File: config.mk
export PLATFORM = ihp-sg13g2
export DESIGN_NAME = usb_tx_sched_flat
export DESIGN_NICKNAME = d
export VERILOG_FILES = /design/src/rtl/usb_tx_sched_if.sv /design/src/rtl/usb_tx_sched.sv /design/src/flat_wrapper.sv
export SDC_FILE = /design/constraint.sdc
export NUM_CORES = 1
export LEC_CHECK = 0
export BUFFER_PORTS_ARGS = -buffer_cell sg13g2_buf_4
export CORE_MARGIN = 20
export CORE_UTILIZATION = 35
export DETAILED_ROUTE_END_ITERATION = 16
export GPL_TIMING_DRIVEN = 1
export SYNTH_ARGS = -nofsm -noshare
export SYNTH_HDL_FRONTEND = slang
export SYNTH_SLANG_ARGS = --single-unit
export TNS_END_PERCENT = 1
File: constraint.sdc
create_clock -name clk -period 1.5 [get_ports clk]
set_clock_uncertainty 0.2 [all_clocks]
set_input_delay 0.15 -clock clk [delete_from_list [all_inputs] [get_ports clk]]
set_output_delay 0.15 -clock clk [all_outputs]
set_load 0.02 [all_outputs]
File: src/rtl/usb_tx_sched_if.sv
// rtl/usb_tx_sched_if.sv - requester, encoder and status signals of the USB transmit scheduler
interface usb_tx_sched_if;
    logic        hs_req;
    logic        hs_ack;
    logic        hs_done;
    logic        tok_req;
    logic        tok_in;
    logic [6:0]  tok_addr;
    logic [3:0]  tok_endp;
    logic        tok_done;
    logic        dat_req;
    logic [63:0] dat_payload;
    logic        dat_done;
    logic [98:0] pkt;
    logic        pkt_avail;
    logic        pkt_sent;
    logic        busy;
    logic        timeout_err;

    modport master (
        input  hs_req, hs_ack, tok_req, tok_in, tok_addr, tok_endp,
        input  dat_req, dat_payload, pkt_sent,
        output hs_done, tok_done, dat_done, pkt, pkt_avail, busy, timeout_err
    );

    modport slave (
        output hs_req, hs_ack, tok_req, tok_in, tok_addr, tok_endp,
        output dat_req, dat_payload, pkt_sent,
        input  hs_done, tok_done, dat_done, pkt, pkt_avail, busy, timeout_err
    );
endinterface

File: src/rtl/usb_tx_sched.sv
// rtl/usb_tx_sched.sv - fixed-priority transmit scheduler feeding the USB bit-stream encoder
`ifndef ACKPID
`define ACKPID  8'hD2
`endif
`ifndef NAKPID
`define NAKPID  8'h5A
`endif
`ifndef INPID
`define INPID   8'h69
`endif
`ifndef OUTPID
`define OUTPID  8'hE1
`endif
`ifndef DATAPID
`define DATAPID 8'hC3
`endif

module usb_tx_sched #(
    parameter int GAP_CYCLES = 2,
    parameter int TIMEOUT    = 255
) (
    input  logic           clk,
    input  logic           rst_b,
    usb_tx_sched_if.master bus
);
    typedef enum logic [1:0] {S_IDLE, S_SEND, S_GAP} state_t;
    typedef enum logic [1:0] {W_NONE, W_HS, W_TOK, W_DAT} who_t;

    localparam logic [7:0] SYNC     = 8'h01;
    localparam logic [7:0] TO_LAST  = 8'(TIMEOUT - 1);
    localparam logic [3:0] GAP_LAST = 4'(GAP_CYCLES - 1);

    state_t      state, state_nxt;
    who_t        who, who_nxt;
    logic [7:0]  send_cnt, send_cnt_nxt;
    logic [3:0]  gap_cnt, gap_cnt_nxt;
    logic [98:0] pkt_q, pkt_nxt;
    logic        avail_q, avail_nxt;
    logic        busy_q, busy_nxt;
    logic        hs_done_q, hs_done_nxt;
    logic        tok_done_q, tok_done_nxt;
    logic        dat_done_q, dat_done_nxt;
    logic        terr_q, terr_nxt;
    logic        timed_out;

    assign timed_out = (send_cnt == TO_LAST);

    always_ff @(posedge clk) begin
        if (rst_b) begin
            state      <= S_IDLE;
            who        <= W_NONE;
            send_cnt   <= '0;
            gap_cnt    <= '0;
            pkt_q      <= '0;
            avail_q    <= 1'b0;
            busy_q     <= 1'b0;
            hs_done_q  <= 1'b0;
            tok_done_q <= 1'b0;
            dat_done_q <= 1'b0;
            terr_q     <= 1'b0;
        end else begin
            state      <= state_nxt;
            who        <= who_nxt;
            send_cnt   <= send_cnt_nxt;
            gap_cnt    <= gap_cnt_nxt;
            pkt_q      <= pkt_nxt;
            avail_q    <= avail_nxt;
            busy_q     <= busy_nxt;
            hs_done_q  <= hs_done_nxt;
            tok_done_q <= tok_done_nxt;
            dat_done_q <= dat_done_nxt;
            terr_q     <= terr_nxt;
        end
    end

    // Arbitration happens only in IDLE, so a grant is never preempted.
    always_comb begin
        state_nxt = state;
        who_nxt   = who;
        unique case (state)
            S_IDLE: begin
                if (bus.hs_req) begin
                    who_nxt   = W_HS;
                    state_nxt = S_SEND;
                end else if (bus.tok_req) begin
                    who_nxt   = W_TOK;
                    state_nxt = S_SEND;
                end else if (bus.dat_req) begin
                    who_nxt   = W_DAT;
                    state_nxt = S_SEND;
                end
            end
            S_SEND: if (bus.pkt_sent || timed_out) state_nxt = S_GAP;
            S_GAP:  if (gap_cnt == GAP_LAST) state_nxt = S_IDLE;
            default: state_nxt = S_IDLE;
        endcase
    end

    always_comb begin
        pkt_nxt      = pkt_q;
        send_cnt_nxt = '0;
        gap_cnt_nxt  = '0;
        hs_done_nxt  = 1'b0;
        tok_done_nxt = 1'b0;
        dat_done_nxt = 1'b0;
        terr_nxt     = 1'b0;
        unique case (state)
            S_IDLE: begin
                if (state_nxt == S_SEND) begin
                    unique case (who_nxt)
                        W_HS:    pkt_nxt = {SYNC, (bus.hs_ack ? `ACKPID : `NAKPID), 83'd0};
                        W_TOK:   pkt_nxt = {SYNC, (bus.tok_in ? `INPID : `OUTPID),
                                            bus.tok_addr, bus.tok_endp, 72'd0};
                        W_DAT:   pkt_nxt = {SYNC, `DATAPID, bus.dat_payload, 19'd0};
                        default: pkt_nxt = pkt_q;
                    endcase
                end
            end
            S_SEND: begin
                send_cnt_nxt = send_cnt + 8'd1;
                if (state_nxt == S_GAP) begin
                    hs_done_nxt  = (who == W_HS);
                    tok_done_nxt = (who == W_TOK);
                    dat_done_nxt = (who == W_DAT);
                    // A completion arriving on the timeout cycle still counts as success.
                    terr_nxt     = !bus.pkt_sent;
                end
            end
            S_GAP: gap_cnt_nxt = gap_cnt + 4'd1;
            default: ;
        endcase
        avail_nxt = (state_nxt == S_SEND);
        busy_nxt  = (state_nxt != S_IDLE);
    end

    assign bus.pkt         = pkt_q;
    assign bus.pkt_avail   = avail_q;
    assign bus.busy        = busy_q;
    assign bus.hs_done     = hs_done_q;
    assign bus.tok_done    = tok_done_q;
    assign bus.dat_done    = dat_done_q;
    assign bus.timeout_err = terr_q;
endmodule

File: src/flat_wrapper.sv
// flat-port wrapper written by rule: the top's interface ports become plain ports
module usb_tx_sched_flat 
#(
    parameter int GAP_CYCLES = 2,
    parameter int TIMEOUT    = 255
)
  (clk, rst_b, bus_hs_req, bus_hs_ack, bus_tok_req, bus_tok_in, bus_tok_addr, bus_tok_endp, bus_dat_req, bus_dat_payload, bus_pkt_sent, bus_hs_done, bus_tok_done, bus_dat_done, bus_pkt, bus_pkt_avail, bus_busy, bus_timeout_err);
  usb_tx_sched_if bus_i ();
  input  logic clk;
  input  logic rst_b;
  input wire logic [$bits(bus_i.hs_req)-1:0] bus_hs_req;
  input wire logic [$bits(bus_i.hs_ack)-1:0] bus_hs_ack;
  input wire logic [$bits(bus_i.tok_req)-1:0] bus_tok_req;
  input wire logic [$bits(bus_i.tok_in)-1:0] bus_tok_in;
  input wire logic [$bits(bus_i.tok_addr)-1:0] bus_tok_addr;
  input wire logic [$bits(bus_i.tok_endp)-1:0] bus_tok_endp;
  input wire logic [$bits(bus_i.dat_req)-1:0] bus_dat_req;
  input wire logic [$bits(bus_i.dat_payload)-1:0] bus_dat_payload;
  input wire logic [$bits(bus_i.pkt_sent)-1:0] bus_pkt_sent;
  output wire logic [$bits(bus_i.hs_done)-1:0] bus_hs_done;
  output wire logic [$bits(bus_i.tok_done)-1:0] bus_tok_done;
  output wire logic [$bits(bus_i.dat_done)-1:0] bus_dat_done;
  output wire logic [$bits(bus_i.pkt)-1:0] bus_pkt;
  output wire logic [$bits(bus_i.pkt_avail)-1:0] bus_pkt_avail;
  output wire logic [$bits(bus_i.busy)-1:0] bus_busy;
  output wire logic [$bits(bus_i.timeout_err)-1:0] bus_timeout_err;
  assign bus_i.hs_req = bus_hs_req;
  assign bus_i.hs_ack = bus_hs_ack;
  assign bus_i.tok_req = bus_tok_req;
  assign bus_i.tok_in = bus_tok_in;
  assign bus_i.tok_addr = bus_tok_addr;
  assign bus_i.tok_endp = bus_tok_endp;
  assign bus_i.dat_req = bus_dat_req;
  assign bus_i.dat_payload = bus_dat_payload;
  assign bus_i.pkt_sent = bus_pkt_sent;
  assign bus_hs_done = bus_i.hs_done;
  assign bus_tok_done = bus_i.tok_done;
  assign bus_dat_done = bus_i.dat_done;
  assign bus_pkt = bus_i.pkt;
  assign bus_pkt_avail = bus_i.pkt_avail;
  assign bus_busy = bus_i.busy;
  assign bus_timeout_err = bus_i.timeout_err;
  usb_tx_sched #(.GAP_CYCLES(GAP_CYCLES), .TIMEOUT(TIMEOUT)) u_core (.clk(clk), .rst_b(rst_b), .bus(bus_i));
endmodule
Yosys cells after proc, flatten, opt, wreduce, memory -nomap -nowiden

Cells that the tools add are included.

Bits in registers: 121
Output and inout bits: 105
Word-level logic and storage cells: 50
Input port bits: 83

Reductions and logical operators: 9
Bitwise operators: 3
Equal/unequal tests: 12
Mux-type cells: 13
$add $sub $neg: 2

Operators with widths:

| cell                                                                   | count |
|---|---|
| 99-bit one-hot mux with 3 select lines                                 | 1 |
| 2-bit 2-to-1 mux                                                       | 9 |
| 8-bit 2-to-1 mux                                                       | 2 |
| 2-bit equality test (second input constant)                            | 6 |
| 8-bit by 1-bit adder with 8-bit output (second input constant)         | 1 |
| 2-bit by 1-bit equality test with 1-bit output (second input constant) | 4 |
| 8-bit equality test (second input constant)                            | 1 |
| 2-bit one-hot mux with 3 select lines                                  | 1 |
| 4-bit by 1-bit adder with 4-bit output (second input constant)         | 1 |
| 4-bit by 1-bit equality test with 1-bit output (second input constant) | 1 |
| 2-bit OR reduction                                                     | 2 |
| 1-bit inverter                                                         | 3 |
| 3-bit AND reduction                                                    | 1 |
| 3-bit nonzero test                                                     | 1 |
| 3-bit OR reduction                                                     | 1 |
| 2-bit logical NOT                                                      | 1 |
| 2-bit nonzero test                                                     | 1 |
| 1-bit logical NOT                                                      | 1 |
| 1-bit logical OR                                                       | 1 |

Depth between registers and ports, before layout

Word-level depth: 7
Mapped depth: 7
Gate-level depth less buffers: 4

Worst setup path before layout

OpenSTA, ideal clock, no wires.

Path type: flip-flop to flip-flop
From: register u_core.state[0]
To: register u_core.pkt_q[73] (netlist: u_core.bus.pkt[73])
Setup time: 0.138 ns
Cell stages (with the launch flop): 6
Data required time: 1.162 ns
Setup slack: 0.303 ns
Clock period less this slack: 1.197 ns
Buffers on the path: 1
Arrival time: 0.859 ns
Cell sequence: dfrbpq_1 or2_1 o21ai_1 buf_1 a21oi_1 a221oi_1

Cells in the longest elaborated chain, start to end: 6
Elaborated cells on any way between the ends: 17
Classes of those cells: eq/ne: 6; mux: 8; reduce/logical: 3

RTL lines:

| what                                           | RTL line            | source |
|---|---|---|
| from (decl)                                    | usb_tx_sched.sv:33  | `state_t state, state_nxt;` |
| from (signal assigned)                         | usb_tx_sched.sv:62  | `state <= state_nxt;` |
| 2-bit 2-to-1 mux                               | usb_tx_sched.sv:88  | `end else if (bus.dat_req) begin` |
| 2-bit 2-to-1 mux                               | usb_tx_sched.sv:85  | `end else if (bus.tok_req) begin` |
| 2-bit 2-to-1 mux                               | usb_tx_sched.sv:82  | `if (bus.hs_req) begin` |
| 2-bit one-hot mux with 3 select lines          | usb_tx_sched.sv:80  | `unique case (state)` |
| 2-bit by 1-bit equality test with 1-bit output | usb_tx_sched.sv:109 | `if (state_nxt == S_SEND) begin` |
| 3-bit AND reduction (no source line)           | --                  |  |
| to (signal assigned)                           | usb_tx_sched.sv:66  | `pkt_q <= pkt_nxt;` |
| to (decl)                                      | usb_tx_sched.sv:37  | `logic [98:0] pkt_q, pkt_nxt;` |

Several ways; a longest one is shown, not always the timed one. The select of a mux whose other input is x is not followed.
A chain may end at the register's enable or synchronous reset.

Worst setup path after layout

From: register u_core.state[0]
To: register u_core.pkt_q[83] (netlist: u_core.bus.pkt[83])

The elaborated chain is that of the path after synthesis.

==> impl_metrics.json <==
{
  "drtAntennaViolNets": 0,
  "max_slew_margin": 0.8980,
  "wl_metal2_um": 11320,
  "grt_max_degree": 17,
  "wl_metal4_um": 184,
  "p_int_mw": 5.606,
  "synth_area_um2": 7519,
  "cts_tree": "done",
  "drtPass1Iterations": 4,
  "dpl-instance-area_um2": 10520,
  "layout.nets": 875,
  "final_common_cell": "buf_4",
  "worstSetupPathType": "flip-flop to flip-flop",
  "worstHoldPathType": "flip-flop to flip-flop",
  "worstPathRequired_ns": 1.44,
  "via_count": 3902,
  "antenna_found_initial": 0,
  "period_share": 0.9926,
  "maxCapViolCount": 0,
  "placed_cells": 685,
  "drv_fanout": 1,
  "finalHoldViolations": 0,
  "final.min_clock_period_ns": 1.489,
  "p_switching_mw": 1.271,
  "worstPathArrival_ns": 1.43,
  "grt_usage": 0.07485,
  "grt_pass1_wl_um": 29030,
  "die_w_um": 186.6,
  "cts_buffer_depth": 2,
  "drc": 0,
  "overflow": 0,
  "initial_core_util": 0.3575,
  "cts_buffers": 17,
  "antenna_cells": 0,
  "final_layout_size_suffix_gt1_frac": 0.2469,
  "clock-sinks": 92,
  "start_kind": "flip-flop",
  "rsz0062_at_grt": "yes",
  "io_pins": 188,
  "gp_congestion": 0.5796,
  "power_mw": 6.878,
  "p_sw_frac": 0.1848,
  "final_cells": 794,
  "status": "finished, violations left",
  "worst_slew_pin_slew_ns": 0.2557,
  "syn_inst": 416,
  "p_per_area_nw_per_um2": 540.1,
  "critPathMaxFanout": 6,
  "fp.dieH_um": 186.6,
  "cts.clk_slew.worst_paths_ns": 0.03,
  "syn_avg_cell_area_um2": 18.07,
  "maxSlewViolCount": 0,
  "dp_hpwl_um": 15020,
  "final_util": 0.6056,
  "port_buffers": 160,
  "end_kind": "flip-flop",
  "rows": 38,
  "p_leak_nw": 636.4,
  "seq_area_frac_synth": 0.5996,
  "fin_area_um2": 12740,
  "drt_iter0_drc": 139,
  "syn_to_final_growth_pct": 69.38,
  "vdd_drop_max_mv": 7.562,
  "viasPerCell": 4.914,
  "grt_pass1_vias": 4102,
  "timing.fmax_ghz": 0.6717,
  "core-area_um2": 21030,
  "route.metal3.wl_um": 8083,
  "h-tree-depth": 4,
  "tns_ns": 0,
  "synth_seq_cells": 92,
  "clk_latency_ns": 0.29,
  "violations": "fanout limit",
  "root_buffer": "buf_8",
  "taps": 0,
  "dieArea_um2": 34810,
  "routed_wl_um": 19590,
  "nFillCells": 1047,
  "wl_per_cell_um": 24.67,
  "mostFrequentLayoutCells": "164 x buf_4, 92 x dfrbpq_1, 92 x tiehi",
  "pwr-share-clk": 0.339,
  "pwr-share-seq": 0.517,
  "setup_viol": 0,
  "synth_warnings": 1,
  "ys_types": 31,
  "pwr-share-comb": 0.144
}
## metal layers
layer   part of all wire  track usage  vias to the layer above
Metal1                 -            -                     2112
Metal2              0.58       0.1960                     1756
Metal3              0.41       0.1125                       34
Metal4            0.0094    0.0002608                        0
Metal5                 0            0                        -
## power by group through the flow
stage               sequential (mW)  clock, mW  combinational (mW)
floorplan                      3.64          0               0.406
global placement               3.59          0               0.798
detailed placement             3.59          0               0.809
CTS                            3.56       2.39               0.961
global route                   3.57       2.47                1.08
finish                         3.56       2.33               0.990
## critical path, cell delays in order, from the launching register on
cell	delay, ns
dfrbpq_1	0.22
nor2_2	0.14
buf_8	0.11
o21ai_1	0.09
dlygate4sd3_1	0.44
a221oi_1	0.15
## layout make-up
cell class / count / area [um^2] / share of cell area
Clock buffer: 17 / 749.3 / 0.05884
Clock inverter: 4 / 21.77 / 0.001710
Inverter: 31 / 168.7 / 0.01325
Multi-Input combinational cell: 232 / 2243 / 0.1761
Sequential cell: 92 / 4507 / 0.3539
Tie cell: 119 / 863.7 / 0.06782
Timing Repair Buffer: 299 / 4182 / 0.3284
## stage by stage
step	hold slack (ns)	setup slack (ns)
2_1_floorplan	0.005853	0.3031
3_3_place_gp	0.07832	0.1266
3_5_place_dp	0.07730	0.003505
4_1_cts	0.08136	0.03310
5_1_grt	0.1054	-0.04308
6_report	0.08614	0.01114
## state kept, by name (all words and copies together) (netlist names)
register / flops
u_core.bus.pkt: 71
u_core.send_cnt: 8
u_core.gap_cnt: 4
u_core.state: 2
u_core.who: 2
u_core.bus.busy: 1
u_core.bus.dat_done: 1
u_core.bus.hs_done: 1
u_core.bus.timeout_err: 1
u_core.bus.tok_done: 1
## cell usage after synthesis
| cell type | number | area share |
|---|---|---|
| tielo | 1 | 0.00097 |
| nand2_1 | 4 | 0.0039 |
| buf_1 | 42 | 0.041 |
| a21o_1 | 1 | 0.0017 |
| nand4_1 | 3 | 0.0043 |
| inv_1 | 31 | 0.022 |
| nor2b_1 | 6 | 0.0072 |
| nor2_2 | 1 | 0.0014 |
| and4_1 | 1 | 0.0019 |
| buf_4 | 6 | 0.012 |
| a21oi_1 | 29 | 0.035 |
| a221oi_1 | 14 | 0.027 |
| and3_1 | 1 | 0.0017 |
| tiehi | 1 | 0.00097 |
| xnor2_1 | 2 | 0.0039 |
| a22oi_1 | 54 | 0.078 |
| nand3_1 | 3 | 0.0036 |
| buf_2 | 4 | 0.0048 |
| o21ai_1 | 18 | 0.022 |
| dfrbpq_1 | 92 | 0.60 |
| nand2b_1 | 3 | 0.0036 |
| and2_1 | 2 | 0.0024 |
| nor3_2 | 1 | 0.0022 |
| xor2_1 | 8 | 0.015 |
| nor2_1 | 71 | 0.069 |
| nor4_1 | 1 | 0.0014 |
| or3_1 | 1 | 0.0017 |
| nor3_1 | 3 | 0.0036 |
| or2_1 | 4 | 0.0048 |
| or4_1 | 1 | 0.0019 |
| buf_8 | 7 | 0.022 |
## worst paths after layout
kind	slack [ns]	from	end	depth (start not counted)
setup reg to reg	0.01	u_core.state[0]$_SDFF_PP0_	u_core.bus.pkt[83]$_SDFFE_PP0P_	5
hold / removal	0.09	u_core.who[1]$_SDFF_PP0_	u_core.bus.hs_done$_SDFF_PP0_	1
setup / recovery	0.01	u_core.state[0]$_SDFF_PP0_	u_core.bus.pkt[83]$_SDFFE_PP0P_	5
hold reg to reg	0.09	u_core.who[1]$_SDFF_PP0_	u_core.bus.hs_done$_SDFF_PP0_	1
## cell families after synthesis
logic type             count (synthesis)  share of synthesized area
other                                  2                   0.001931
XOR/XNOR                              10                    0.01931
AND/OR/NAND/NOR                      106                     0.1144
buffers and inverters                 90                     0.1014
flip-flops                            92                     0.5996
AO/OA/AOI/OAI                        116                     0.1634
## what timing repair did
item / 4_1_cts / 5_1_grt
resized for setup: 0 / 4
setup endpoints to repair: 0 / 18
setup buffers: 0 / 3
hold buffers: 85 / 0
endpoints found under the hold margin: 83 / 0
Note: power is estimated with default switching activity, not from simulation.
